<file path="src/rtl/jk_excite_pkg.sv">
// JK excitation helpers: per-bit {J,K} drive codes and the table that maps a present/next state to them.
// Latency: combinational only; no state lives in this package.
// Backpressure: not applicable.
package jk_excite_pkg;

    // {J,K} drive codes as seen by a JK flip-flop
    localparam logic [1:0] JK_HOLD = 2'b00;
    localparam logic [1:0] JK_RST  = 2'b01;
    localparam logic [1:0] JK_SET  = 2'b10;
    localparam logic [1:0] JK_TGL  = 2'b11;

    // Excitation for one bit moving from q to t. Where J or K is a don't-care,
    // dc fills it: dc=0 yields hold/set/reset codes, dc=1 yields the toggle form.
    function automatic logic [1:0] jk_excite(input logic q, input logic t, input logic dc);
        logic [1:0] code;
        case ({q, t})
            2'b00:   code = dc ? JK_RST : JK_HOLD;
            2'b01:   code = dc ? JK_TGL : JK_SET;
            2'b10:   code = dc ? JK_TGL : JK_RST;
            default: code = dc ? JK_SET : JK_HOLD;
        endcase
        return code;
    endfunction

endpackage

</file>
<file path="src/rtl/jk_excite_driver_if.sv">
// Target-word stream from the pattern source into the JK drive block.
// Latency: wires only; a word transfers on any edge where in_valid and in_ready are both high.
// Backpressure: the receiver drops in_ready while its target FIFO is full.
interface jk_excite_driver_if #(
    parameter int WIDTH = 4
);
    logic             in_valid;
    logic             in_ready;
    logic [WIDTH-1:0] in_target;

    modport master (output in_valid, output in_target, input in_ready);
    modport slave  (input in_valid, input in_target, output in_ready);
endinterface

</file>
<file path="src/rtl/jk_target_fifo.sv">
// Synchronous target FIFO, WIDTH x DEPTH, with a registered occupancy count.
// Latency: a pushed word can be popped on the next edge; pop_dat is the current head, not registered.
// Backpressure: a push is ignored while full and a pop is ignored while empty.
module jk_target_fifo #(
    parameter int WIDTH = 4,
    parameter int DEPTH = 4
) (
    input  logic                     clk,
    input  logic                     rst_n,
    input  logic                     push,
    input  logic [WIDTH-1:0]         push_dat,
    input  logic                     pop,
    output logic [WIDTH-1:0]         pop_dat,
    output logic                     full,
    output logic                     empty,
    output logic [$clog2(DEPTH):0]   level
);
    localparam int AW = $clog2(DEPTH);

    logic [WIDTH-1:0] mem_q [DEPTH];
    logic [WIDTH-1:0] mem_d [DEPTH];
    logic [AW-1:0]    wr_ptr_q, wr_ptr_d;
    logic [AW-1:0]    rd_ptr_q, rd_ptr_d;
    logic [AW:0]      cnt_q, cnt_d;
    logic             do_push, do_pop;

    assign full    = (cnt_q == (AW+1)'(DEPTH));
    assign empty   = (cnt_q == '0);
    assign level   = cnt_q;
    assign pop_dat = mem_q[rd_ptr_q];
    assign do_push = push & ~full;
    assign do_pop  = pop & ~empty;

    // Next-state for storage, pointers and count; pointers wrap naturally since DEPTH is a power of 2
    always_comb begin
        mem_d    = mem_q;
        wr_ptr_d = wr_ptr_q;
        rd_ptr_d = rd_ptr_q;
        cnt_d    = cnt_q;
        if (do_push) begin
            mem_d[wr_ptr_q] = push_dat;
            wr_ptr_d        = wr_ptr_q + 1'b1;
        end
        if (do_pop) begin
            rd_ptr_d = rd_ptr_q + 1'b1;
        end
        case ({do_push, do_pop})
            2'b10:   cnt_d = cnt_q + 1'b1;
            2'b01:   cnt_d = cnt_q - 1'b1;
            default: cnt_d = cnt_q;
        endcase
    end

    // Pointer and count registers; reset empties the FIFO
    always_ff @(posedge clk) begin
        if (!rst_n) begin
            wr_ptr_q <= '0;
            rd_ptr_q <= '0;
            cnt_q    <= '0;
        end else begin
            wr_ptr_q <= wr_ptr_d;
            rd_ptr_q <= rd_ptr_d;
            cnt_q    <= cnt_d;
        end
    end

    // Storage needs no reset: only entries between the pointers are ever read
    always_ff @(posedge clk) begin
        mem_q <= mem_d;
    end

endmodule

</file>
<file path="src/rtl/jk_excite_driver.sv">
// Drives a WIDTH-bit external JK bank one target per step and checks its Q readback for misses.
// Latency: j/k registered on the pop edge; the bank moves one edge later; a miss is flagged two edges after the pop.
// Backpressure: in_ready = FIFO not full; pops wait for step_en and are held while a resync is pending.
module jk_excite_driver
    import jk_excite_pkg::*;
#(
    parameter int WIDTH  = 4,
    parameter int DEPTH  = 4,
    parameter int DC_VAL = 0
) (
    input  logic                    clk,
    input  logic                    rst_n,
    jk_excite_driver_if.slave       in_if,
    input  logic                    step_en,
    input  logic                    resync,
    input  logic                    clr_err,
    input  logic [WIDTH-1:0]        q_fb,
    output logic [WIDTH-1:0]        j,
    output logic [WIDTH-1:0]        k,
    output logic [$clog2(DEPTH):0]  level,
    output logic                    busy,
    output logic                    mismatch,
    output logic [WIDTH-1:0]        err_bits
);
    localparam logic       DC_BIT     = (DC_VAL != 0);
    localparam logic [0:0] ST_IDLE    = 1'b0;
    localparam logic [0:0] ST_PENDING = 1'b1;

    logic             fifo_full, fifo_empty;
    logic [WIDTH-1:0] fifo_dat;
    logic             push, pop, drained;

    logic [0:0]       state_q, state_d;
    logic [WIDTH-1:0] exp_q, exp_d;
    logic [WIDTH-1:0] j_q, j_d, k_q, k_d;
    logic             s1_vld_q, s1_vld_d, s2_vld_q, s2_vld_d;
    logic [WIDTH-1:0] s1_t_q, s1_t_d, s2_t_q, s2_t_d;
    logic             mismatch_q, mismatch_d;
    logic [WIDTH-1:0] err_q, err_d;
    logic [WIDTH-1:0] exc_j, exc_k;
    logic [1:0]       jk_bit;
    logic             fail;
    logic [WIDTH-1:0] diff;

    assign in_if.in_ready = ~fifo_full;
    assign push    = in_if.in_valid & ~fifo_full;
    // A resync request blocks the pop on its own edge as well as while pending
    assign pop     = step_en & ~fifo_empty & (state_q == ST_IDLE) & ~resync;
    assign drained = ~s1_vld_q & ~s2_vld_q;

    jk_target_fifo #(
        .WIDTH (WIDTH),
        .DEPTH (DEPTH)
    ) u_fifo (
        .clk      (clk),
        .rst_n    (rst_n),
        .push     (push),
        .push_dat (in_if.in_target),
        .pop      (pop),
        .pop_dat  (fifo_dat),
        .full     (fifo_full),
        .empty    (fifo_empty),
        .level    (level)
    );

    // Per-bit J/K from the last commanded target to the FIFO head; q_fb lags a cycle so it is not used here
    always_comb begin
        exc_j  = '0;
        exc_k  = '0;
        jk_bit = JK_HOLD;
        for (int i = 0; i < WIDTH; i++) begin
            jk_bit   = jk_excite(exp_q[i], fifo_dat[i], DC_BIT);
            exc_j[i] = jk_bit[1];
            exc_k[i] = jk_bit[0];
        end
    end

    // Drive, expected-state, check pipeline and resync sequencing
    always_comb begin
        j_d      = pop ? exc_j : '0;
        k_d      = pop ? exc_k : '0;
        s1_vld_d = pop;
        s1_t_d   = fifo_dat;
        s2_vld_d = s1_vld_q;
        s2_t_d   = s1_t_q;
        exp_d    = exp_q;
        state_d  = state_q;
        if (pop) begin
            exp_d = fifo_dat;
        end
        case (state_q)
            ST_IDLE: begin
                if (resync) begin
                    state_d = ST_PENDING;
                end
            end
            default: begin
                if (drained) begin
                    exp_d   = q_fb;
                    state_d = ST_IDLE;
                end
            end
        endcase
    end

    // Sticky miss flags; a miss on the same edge as clr_err survives the clear
    always_comb begin
        fail = s2_vld_q & (q_fb != s2_t_q);
        diff = fail ? (q_fb ^ s2_t_q) : '0;
        if (clr_err) begin
            mismatch_d = fail;
            err_d      = diff;
        end else begin
            mismatch_d = mismatch_q | fail;
            err_d      = err_q | diff;
        end
    end

    // State registers; reset wins over any in-flight step or pending resync
    always_ff @(posedge clk) begin
        if (!rst_n) begin
            state_q    <= ST_IDLE;
            exp_q      <= '0;
            j_q        <= '0;
            k_q        <= '0;
            s1_vld_q   <= 1'b0;
            s1_t_q     <= '0;
            s2_vld_q   <= 1'b0;
            s2_t_q     <= '0;
            mismatch_q <= 1'b0;
            err_q      <= '0;
        end else begin
            state_q    <= state_d;
            exp_q      <= exp_d;
            j_q        <= j_d;
            k_q        <= k_d;
            s1_vld_q   <= s1_vld_d;
            s1_t_q     <= s1_t_d;
            s2_vld_q   <= s2_vld_d;
            s2_t_q     <= s2_t_d;
            mismatch_q <= mismatch_d;
            err_q      <= err_d;
        end
    end

    assign j        = j_q;
    assign k        = k_q;
    assign mismatch = mismatch_q;
    assign err_bits = err_q;
    assign busy     = ~fifo_empty | s1_vld_q | s2_vld_q | (state_q == ST_PENDING);

endmodule
</file>
<file path="src/flat_wrapper.sv">
// flat-port wrapper written by rule: the top's interface ports become plain ports
module jk_excite_driver_flat import jk_excite_pkg::*;
#(
    parameter int WIDTH  = 4,
    parameter int DEPTH  = 4,
    parameter int DC_VAL = 0
)
  (clk, rst_n, step_en, resync, clr_err, q_fb, j, k, level, busy, mismatch, err_bits, in_if_in_valid, in_if_in_target, in_if_in_ready);
  jk_excite_driver_if #(.WIDTH(WIDTH)) in_if_i ();
  input  logic clk;
  input  logic rst_n;
  input  logic step_en;
  input  logic resync;
  input  logic clr_err;
  input  logic [WIDTH-1:0] q_fb;
  output logic [WIDTH-1:0] j;
  output logic [WIDTH-1:0] k;
  output logic [$clog2(DEPTH):0] level;
  output logic busy;
  output logic mismatch;
  output logic [WIDTH-1:0] err_bits;
  input wire logic [$bits(in_if_i.in_valid)-1:0] in_if_in_valid;
  input wire logic [$bits(in_if_i.in_target)-1:0] in_if_in_target;
  output wire logic [$bits(in_if_i.in_ready)-1:0] in_if_in_ready;
  assign in_if_i.in_valid = in_if_in_valid;
  assign in_if_i.in_target = in_if_in_target;
  assign in_if_in_ready = in_if_i.in_ready;
  jk_excite_driver #(.WIDTH(WIDTH), .DEPTH(DEPTH), .DC_VAL(DC_VAL)) u_core (.clk(clk), .rst_n(rst_n), .in_if(in_if_i), .step_en(step_en), .resync(resync), .clr_err(clr_err), .q_fb(q_fb), .j(j), .k(k), .level(level), .busy(busy), .mismatch(mismatch), .err_bits(err_bits));
endmodule
</file>
<file path="config.mk">
export PLATFORM = asap7
export DESIGN_NAME = jk_excite_driver_flat
export DESIGN_NICKNAME = d
export VERILOG_FILES = /design/src/rtl/jk_excite_pkg.sv /design/src/rtl/jk_excite_driver_if.sv /design/src/rtl/jk_target_fifo.sv /design/src/rtl/jk_excite_driver.sv /design/src/flat_wrapper.sv
export SDC_FILE = /design/constraint.sdc
export NUM_CORES = 1
export LEC_CHECK = 0
export BUFFER_PORTS_ARGS = -buffer_cell BUFx2_ASAP7_75t_R
export CORE_UTILIZATION = 62
export CORNER = WC
export CTS_BUF_LIST = BUFx8_ASAP7_75t_R BUFx16f_ASAP7_75t_R
export DETAILED_ROUTE_END_ITERATION = 10
export GPL_TIMING_DRIVEN = 0
export HOLD_SLACK_MARGIN = 5.0
export PLACE_DENSITY = 0.86
export SYNTH_ARGS = -nofsm -noshare
export SYNTH_HDL_FRONTEND = slang
export SYNTH_SLANG_ARGS = --single-unit
</file>
<file path="constraint.sdc">
# times in ps, capacitances in fF
create_clock -name clk -period 970 [get_ports clk]
set_input_delay 97 -clock clk [delete_from_list [all_inputs] [get_ports clk]]
set_output_delay 97 -clock clk [all_outputs]
set_load 1 [all_outputs]
</file>
==> flow_summary.ini, run 1 <==
[sta]
max_clock_freq_mhz = 2360
worst_pin_slew_ps = 86.7
rsz0062_at_grt = false
fin_skew_ps = 3.82
maxSlewHeadroom_pct = 72.9
setup_tns_ps = 0
min_period_ps = 423
final_max_slew_viol_count = 0
min_period_over_period_pct = 43.6
hold_violations = 0
setup_viol_count_final = 0

[floorplan]
die_x_um = 9.41
io_pins = 32
fp.dieH_um = 9.41
initial_core_util_pct = 63.6
fp.dieArea_um2 = 88.6
rows = 27
core_area_um2 = 53.5

[placement]
gp_congestion = 0.508
dpl_cell_area_um2 = 37.7
port-buffer-count = 28
post-dp-hpwl_um = 407

[finish]
final-seq-area_um2 = 14.9
fillCellCount = 294
drive_gt1_share_pct = 39.6
fin_nets = 317
final_area_um2 = 38.7
diodes = 0
syn_to_final_growth_pct = 13.5
multi_input_area_um2 = 15.3

[critical_path]
cp.arrival_ps = 326
critPathMaxFanout = 10
crit_required_ps = 873
cp-start-kind = flip-flop
end_kind = primary output
path_class = reg2out

[job]
maxCapViolCount = 0

[synth]
ys_seq_elements = 51
synth-async-reset-ratio_pct = 0
synth_fp_nets = 282
synth_cells = 268
ys_warn_count = 1
syn_area_per_cell_um2 = 0.127
ys_types = 30
syn_area_um2 = 34.1
ys_seq_area_share_pct = 43.7
synthFlopType = DFFHQNx1

[clock_network]
clkTransAtPathRegs_ps = 25
cts_made_buffers = 5
cts_tree = done
postCtsSetupRepairBufs = 0
cts_resized = 0
cts_root_buf = BUFx8
cts.sinks = 51
clockBufferDepth = 2
clock_latency_ps = 69
htreeDepth = 2
cts_hold_buf = 0

[grt]
grt.total_usage_pct = 7.52
grt_pass1_wl_um = 860
grt-ovfl-total = 0
grt_pass1_vias = 2047
grt_max_degree = 15

[detailed_routing]
vias_per_cell = 5.99
route.antenna.remaining_nets = 0
route.m3.wl_um = 254
wl_m2_um = 203
dr_wl_m4_um = 41
drc = 0
first_iter_violations = 50
wl_per_cell_um = 1.43
routed-via-count = 2140
wl_um = 511
firstDrtPassIters = 2

[min_path]
min_path_type = in2reg

[outcome]
outcome = finished clean

[power_and_ir_drop]
combPwrFrac_pct = 22.3
peakVddDrop_uv = 970
switchingPower_mw = 0.0303
total_leakage_power_nw = 487
swShare_pct = 25.3
power.density_nw_per_um2 = 3100
power_frac_clock_pct = 24.2
p_int_mw = 0.0890
seqPwrFrac_pct = 53.5
-- synthesized netlist by cell type (2+ instances only) --
cell type,count,share of area [%]
AND2x2,15,3.9
AND3x1,21,5.4
AO21x1,13,3.3
AO22x1,4,1.5
BUFx2,13,2.8
BUFx6f,4,1.7
DFFHQNx1,51,44
INVx1,50,6.4
NAND2x1,15,3.9
NOR2x1,7,1.8
NOR3x1,4,1.9
OA211x2,14,4.8
OA21x2,22,6.6
OAI21x1,4,1.4
OAI22x1,2,0.86
OR2x2,5,1.3
OR3x1,2,0.51
OR4x1,5,1.5
OR4x2,2,0.68
XNOR2x2,2,0.94
XOR2x2,4,1.9
-- metal layers --
layer	share of wire (%)	track usage [%]
M7	0	0
M6	0	0
M5	2.3	2.39
M4	8.0	2.70
M3	50	15.7
M2	40	15.6
-- cells by family (layout without fill, tap and decap cells) --
logic type / Yosys count / in the layout / share of synthesized area (%)
AOI/OAI and AO/OA: 61 / 61 / 19.5
buffers and inverters: 69 / 104 / 11.3
DFF: 51 / 51 / 43.7
and+or+nand+nor: 81 / 81 / 22.6
xor gates and xnor gates: 6 / 6 / 2.83
-- power by group through the flow --
| stage | logic (mW) | clock network, mW | registers [mW] |
|---|---|---|---|
| 6_report | 0.0266 | 0.0290 | 0.0641 |
| 5_1_grt | 0.0280 | 0.0304 | 0.0644 |
| 4_1_cts | 0.0267 | 0.0291 | 0.0642 |
| 3_5_place_dp | 0.0266 | 0 | 0.0659 |
| 3_3_place_gp | 0.0261 | 0 | 0.0658 |
| 2_1_floorplan | 0.0230 | 0 | 0.0654 |
-- cells in the final DEF, fill, tap and decap left out, types with 2 or more instances in the layout --
| cell type | n |
|---|---|
| INVx1 | 51 |
| DFFHQNx1 | 51 |
| BUFx2 | 41 |
| OA21x2 | 22 |
| AND3x1 | 21 |
| NAND2x1 | 15 |
| AND2x2 | 15 |
| OA211x2 | 14 |
| AO21x1 | 13 |
| NOR2x1 | 7 |
| OR2x2 | 5 |
| OR4x1 | 5 |
| BUFx8 | 5 |
| BUFx6f | 4 |
| NOR3x1 | 4 |
| AO22x1 | 4 |
| OAI21x1 | 4 |
| XOR2x2 | 4 |
| OR4x2 | 2 |
| XNOR2x2 | 2 |
| OR3x1 | 2 |
| OAI22x1 | 2 |
-- flip-flops by register name, indices dropped and copies added, names as in the netlist --
register                count
u_core.u_fifo.mem_q        16
u_core.err_bits             4
u_core.exp_q                4
u_core.j                    4
u_core.k                    4
u_core.s1_t_q               4
u_core.s2_t_q               4
u_core.u_fifo.level         3
u_core.u_fifo.rd_ptr_q      2
u_core.u_fifo.wr_ptr_q      2
u_core.mismatch             1
u_core.s1_vld_q             1
u_core.s2_vld_q             1
u_core.state_q              1
-- path summary, 6_finish.rpt --
check | slack, ps | from | cells after the start | end
setup / recovery | 547 | u_core.u_fifo.level[2]$_SDFFE_PN0P_ | 5 | busy
hold / removal | 74 | rst_n | 2 | u_core.u_fifo.wr_ptr_q[0]$_SDFFE_PN0P_
setup reg to reg | 596 | u_core.u_fifo.level[2]$_SDFFE_PN0P_ | 6 | u_core.u_fifo.level[2]$_SDFFE_PN0P_
hold reg to reg | 83 | u_core.exp_q[3]$_SDFF_PN0_ | 1 | u_core.k[3]$_SDFF_PN0_
-- critical path, stage by stage, from the launching register on --
cell and delay (ps):
DFFHQNx1 82, BUFx6f 37, AND3x1 44, AND4x2 53
INVx1 12, BUFx2 29
-- final cells by class --
cell class | instances | area share (%)
clock inverters | 2 | 0.302
well taps | 54 | 4.07
inverters | 51 | 5.81
multi-input cells | 148 | 39.6
repair buffers | 28 | 5.28
plain buffers | 18 | 4.19
flip-flops and latches | 51 | 38.5
clock buffers | 5 | 2.26
-- stage by stage --
step | hold slack, ps | std cells | utilization [%] | total power [mW] | worst slack [ps]
after global routing | 75.9 | 357 | 72.2 | 0.123 | 540
after global placement | 83.7 | 350 | 70.4 | 0.0919 | 599
after detailed placement | 85.1 | 350 | 70.4 | 0.0924 | 598
final | 74.1 | 357 | 72.2 | 0.120 | 547
after CTS | 74.7 | 357 | 72.2 | 0.120 | 549
after floorplan | 81.7 | 268 | - | 0.0884 | 614
(Power assumes the default switching activity.)
==> run 2: changes to the inputs <==
--- a/config.mk
+++ b/config.mk
@@ -6,13 +6,13 @@
 export NUM_CORES = 1
 export LEC_CHECK = 0
 export BUFFER_PORTS_ARGS = -buffer_cell BUFx2_ASAP7_75t_R
-export CORE_UTILIZATION = 62
+export CORE_UTILIZATION = 58
 export CORNER = WC
 export CTS_BUF_LIST = BUFx8_ASAP7_75t_R BUFx16f_ASAP7_75t_R
 export DETAILED_ROUTE_END_ITERATION = 10
 export GPL_TIMING_DRIVEN = 0
 export HOLD_SLACK_MARGIN = 5.0
-export PLACE_DENSITY = 0.86
+export PLACE_DENSITY = 0.81
 export SYNTH_ARGS = -nofsm -noshare
 export SYNTH_HDL_FRONTEND = slang
 export SYNTH_SLANG_ARGS = --single-unit
==> constraint.sdc (replaced) <==
# times in ps, capacitances in fF
create_clock -name clk -period 390 [get_ports clk]
set_input_delay 39 -clock clk [delete_from_list [all_inputs] [get_ports clk]]
set_output_delay 39 -clock clk [all_outputs]
set_load 1 [all_outputs]
==> run 2 against run 1 <==
Against the previous run: sequential power up 150%; hold slack worse by 58 ps; non-clock buffer count unchanged; core utilization down 4.9 points.
==> flow_summary.ini, run 2 (same netlist as run 1, synthesis figures left out) <==
[outcome]
outcome = finished clean

[clock_network]
cts_resized = 0
clock_latency_ps = 69
cts.sinks = 51
postCtsSetupRepairBufs = 0
cts_made_buffers = 5
cts_root_buf = BUFx8
cts_tree = done
clockBufferDepth = 2
htreeDepth = 2
cts_hold_buf = 0
clkTransAtPathRegs_ps = 25

[min_path]
min_path_type = in2reg
hold_end = u_core.u_fifo.wr_ptr_q[0]$_SDFFE_PN0P_
hp-start = rst_n
hold_depth = 2

[floorplan]
fp.dieArea_um2 = 93.4
rows = 28
die_x_um = 9.66
core_area_um2 = 57.6
fp.dieH_um = 9.66
initial_core_util_pct = 59.2
io_pins = 32

[critical_path]
cp.arrival_ps = 442
slowest_stage = OR4x2
timing.rr.start = u_core.u_fifo.level[1]$_SDFFE_PN0P_
reg2reg_to = u_core.u_fifo.level[2]$_SDFFE_PN0P_
end_kind = flip-flop
max_stage_delay_ps = 91
path_class = reg2reg
rr_worst_depth = 6
critPathMaxFanout = 8
crit_chain = BUFx6f > AND3x1 > OR4x2 > OA21x2 > OA211x2 > BUFx6f
rrSetupSlack_ps = 16
cp-start-kind = flip-flop
crit_required_ps = 458
critPathMostFrequentCell = BUFx6f

[placement]
port-buffer-count = 28
post-dp-hpwl_um = 411
gp_congestion = 0.516

[finish]
final-seq-area_um2 = 14.9
diodes = 0
regMostFlops = u_core.u_fifo.mem_q
largest_reg_flops = 16
multi_input_area_um2 = 15.3
syn_to_final_growth_pct = 13.7
utilization_pct = 67.3
drive_gt1_share_pct = 39.6
fillCellCount = 335
most-common-layout-cells = INVx1 (51), DFFHQNx1 (51), BUFx2 (41)
fin_nets = 317

[detailed_routing]
drc = 0
first_iter_violations = 44
vias_per_cell = 6.01
firstDrtPassIters = 3
wl_per_cell_um = 1.43
routed-via-count = 2157
wl_um = 513
route.antenna.remaining_nets = 0

[grt]
grt_pass1_vias = 1985
grt_pass1_wl_um = 844
grt-ovfl-total = 0
grt.total_usage_pct = 7.24
grt_max_degree = 15

[sta]
hold_violations = 0
setup_viol_count_final = 0
fin_skew_ps = 3.65
min_period_ps = 374
final_max_slew_viol_count = 0
rsz0062_at_grt = false
setup_tns_ps = 0
max_clock_freq_mhz = 2670
worst_pin_slew_ps = 86.1
maxSlewHeadroom_pct = 73.1
min_period_over_period_pct = 95.9

[job]
maxCapViolCount = 0

[power_and_ir_drop]
peakVddDrop_uv = 2440
power.density_nw_per_um2 = 7670
total_leakage_power_nw = 487
run 2: cell counts in the layout (fill, tap and decap cells not counted):
No cell type changed its count.
run 2: where the power goes:
part / switching [mW] / leakage (nW) / internal [mW]
logic: 0.0303 / 329 / 0.0351
clock network: 0.0366 / 17.9 / 0.0355
registers: 0.00839 / 140 / 0.151
total: 0.0753 / 487 / 0.221
run 2: worst max path at each step:
stage,start,to,cells past startpoint
after floorplan,u_core.u_fifo.level[1]$_SDFFE_PN0P_,u_core.u_fifo.level[2]$_SDFFE_PN0P_,6
after global placement,u_core.u_fifo.level[1]$_SDFFE_PN0P_,u_core.u_fifo.level[2]$_SDFFE_PN0P_,6
after detailed placement,u_core.u_fifo.level[1]$_SDFFE_PN0P_,u_core.u_fifo.level[2]$_SDFFE_PN0P_,6
after CTS,u_core.u_fifo.level[1]$_SDFFE_PN0P_,u_core.u_fifo.level[2]$_SDFFE_PN0P_,6
after global routing,u_core.state_q$_SDFF_PN0_,u_core.u_fifo.level[2]$_SDFFE_PN0P_,6
final,u_core.u_fifo.level[1]$_SDFFE_PN0P_,u_core.u_fifo.level[2]$_SDFFE_PN0P_,6
run 2: cell type report:
type                    instances  share of cell area, %
clock inverters                 2                  0.301
plain buffers                  18                   4.18
well taps                      56                   4.22
multi-input cells             148                   39.6
clock buffers                   5                   2.26
inverters                      51                   5.80
repair buffers                 28                   5.27
flip-flops and latches         51                   38.4
run 2: worst max-delay path, delay by kind of cell, from the launching register on:
| kind | cells | cell delay (ps) |
|---|---|---|
| compound gates | 2 | 103 |
| flops | 1 | 81 |
| simple gates | 2 | 124 |
| buf+inv | 2 | 65 |
run 2: per-layer routing:
| metal | wire, um | track usage (%) |
|---|---|---|
| M3 | 257 | 15.0 |
| M7 | 0 | 0 |
| M4 | 37 | 3.08 |
| M2 | 204 | 15.1 |
| M5 | 14 | 1.99 |
| M6 | 0 | 0 |
run 2: metrics by stage:
stage | hold WS (ps) | worst slack [ps] | cells | power (mW) | area [um^2]
6_report | 16.2 | 15.9 | 359 | 0.297 | 38.7
5_1_grt | 17.3 | 6.92 | 359 | 0.306 | 38.7
4_1_cts | 16.8 | 16.2 | 359 | 0.298 | 38.7
3_5_place_dp | 84.6 | 17.1 | 352 | 0.229 | 37.7
3_3_place_gp | 83.9 | 18.9 | 352 | 0.228 | 37.7
2_1_floorplan | 68.2 | 33.6 | 268 | 0.219 | 34.1
==> run 3: changes to the inputs <==
--- a/config.mk
+++ b/config.mk
@@ -12,7 +12,7 @@
 export DETAILED_ROUTE_END_ITERATION = 10
 export GPL_TIMING_DRIVEN = 0
 export HOLD_SLACK_MARGIN = 5.0
-export PLACE_DENSITY = 0.81
+export PLACE_DENSITY_LB_ADDON = 0.3
 export SYNTH_ARGS = -nofsm -noshare
 export SYNTH_HDL_FRONTEND = slang
 export SYNTH_SLANG_ARGS = --single-unit
==> constraint.sdc (replaced) <==
# times in ps, capacitances in fF
create_clock -name clk -period 390 [get_ports clk]
set_input_delay 19.5 -clock clk [delete_from_list [all_inputs] [get_ports clk]]
set_output_delay 19.5 -clock clk [all_outputs]
set_load 1 [all_outputs]
==> run 3 against run 2 <==
Against the previous run: die area stayed put; count of clock-buffer cells in the layout is 1 higher; core utilization increased by 0.79 points; non-clock buffer count increased by 2; clock skew up 0.36 ps; final area increased by 1.2%; register-to-register slack worse by 2 ps; global-route usage increased by 0.19 points; sequential share of layout area decreased by 0.44 points; critical endpoint unchanged; largest cell class unchanged; largest power group unchanged.
==> flow_summary.ini, run 3 (same netlist as run 1, synthesis figures left out) <==
[grt]
grt_pass1_vias = 2116
grt_max_degree = 16
grt.total_usage_pct = 7.43
grt_pass1_wl_um = 876
grt-ovfl-total = 0

[detailed_routing]
first_iter_violations = 20
route.antenna.remaining_nets = 0
routed-via-count = 2184
wl_per_cell_um = 1.43
drc = 0
firstDrtPassIters = 2
vias_per_cell = 6.03
wl_um = 518

[floorplan]
fp.dieH_um = 9.66
initial_core_util_pct = 59.2
rows = 28
core_area_um2 = 57.6
io_pins = 32
die_x_um = 9.66
fp.dieArea_um2 = 93.4

[critical_path]
crit_required_ps = 457
rrSetupSlack_ps = 14
cp-start-kind = flip-flop
max_stage_delay_ps = 87
crit_chain = BUFx2 > INVx1 > OR4x2 > OA21x2 > OA211x2 > BUFx6f
slowest_stage = OR4x2
critPathMaxFanout = 9
cp.arrival_ps = 443
path_class = reg2reg
end_kind = flip-flop

[finish]
regMostFlops = u_core.u_fifo.mem_q
diodes = 0
most-common-layout-cells = INVx1 (51), DFFHQNx1 (51), BUFx2 (43)
largest_reg_flops = 16
syn_to_final_growth_pct = 15.0
final_cells = 362
drive_gt1_share_pct = 40.2
fin_nets = 319

[placement]
gp_congestion = 0.510
dpl.cell_count = 352
port-buffer-count = 28
post-dp-hpwl_um = 409

[sta]
min_period_ps = 376
final_max_slew_viol_count = 0
setup_viol_count_final = 0
worst_pin_slew_ps = 84.7
hold_violations = 0
fin_skew_ps = 4.01
maxSlewHeadroom_pct = 73.5
rsz0062_at_grt = false
min_period_over_period_pct = 96.3
max_clock_freq_mhz = 2660
setup_tns_ps = 0

[clock_network]
cts.sinks = 51
cts_root_buf = BUFx8
cts_made_buffers = 5
clockBufferDepth = 2
clkTransAtPathRegs_ps = 27
htreeDepth = 2
cts_tree = done
cts_resized = 0
clock_latency_ps = 70

[power_and_ir_drop]
power.density_nw_per_um2 = 7980
peakVddDrop_uv = 2760
total_power_mw = 0.313
total_leakage_power_nw = 496

[job]
maxCapViolCount = 0

[outcome]
outcome = finished clean

[min_path]
min_path_type = in2reg
run 3: cell types whose count changed in the layout (fill, tap and decap cells not counted):
cell / delta
INVx3: -1
BUFx2: +2
BUFx16f: +1
INVx2: +1
run 3: cell type report:
type | count | area (um^2)
buffer | 18 | 1.62
clock buffer | 6 | 1.20
clock inverter | 2 | 0.102
fill | 319 | 18.4
inverter | 51 | 2.25
multi-input combinational | 148 | 15.3
sequential | 51 | 14.9
tap | 56 | 1.63
timing repair buffer | 30 | 2.19
run 3: final timing paths:
path,startpoint,endpoint,depth (start not counted)
worst max register to register,u_core.state_q$_SDFF_PN0_,u_core.u_fifo.level[2]$_SDFFE_PN0P_,6
worst min-delay path,in_if_in_target[3],u_core.u_fifo.mem_q[15]$_DFFE_PP_,3
worst max-delay path,u_core.state_q$_SDFF_PN0_,u_core.u_fifo.level[2]$_SDFFE_PN0P_,6
worst min register to register,u_core.exp_q[3]$_SDFF_PN0_,u_core.k[3]$_SDFF_PN0_,1
run 3: critical path, delay by kind of cell, from the launching register on:
| family | cells | cell delay (ps) |
|---|---|---|
| compound gates | 2 | 104 |
| buf+inv | 3 | 105 |
| flops | 1 | 75 |
| simple gates | 1 | 87 |
run 3: where the power goes:
group	total [mW]	switching (mW)	internal, mW
logic	0.0658	0.0301	0.0353
clock network	0.0877	0.0390	0.0487
registers	0.159	0.00857	0.151
total	0.313	0.0777	0.235
run 3: through the flow:
stage	cell area [um^2]	util, %	setup WS [ps]	hold WS [ps]
2_1_floorplan	34.1	-	33.6	48.7
3_3_place_gp	37.7	65.6	19.3	74.3
3_5_place_dp	37.7	65.6	16.5	74.2
4_1_cts	39.2	68.1	15.7	7.83
5_1_grt	39.2	68.1	6.30	8.63
6_report	39.2	68.1	14.4	8.34
run 3: per-layer routing:
layer / routed length [um] / part of all wire [%] / GRT usage (%)
M6: 0 / 0 / 0
M2: 198 / 38 / 15.1
M4: 45 / 8.7 / 2.68
M5: 14 / 2.7 / 2.32
M7: 0 / 0 / 0
M3: 260 / 50 / 15.9
run 3: repair_timing:
item                                   CTS  global route
setup buffers                            0             0
endpoints found under the hold margin    5             0
hold buffers                             2             0
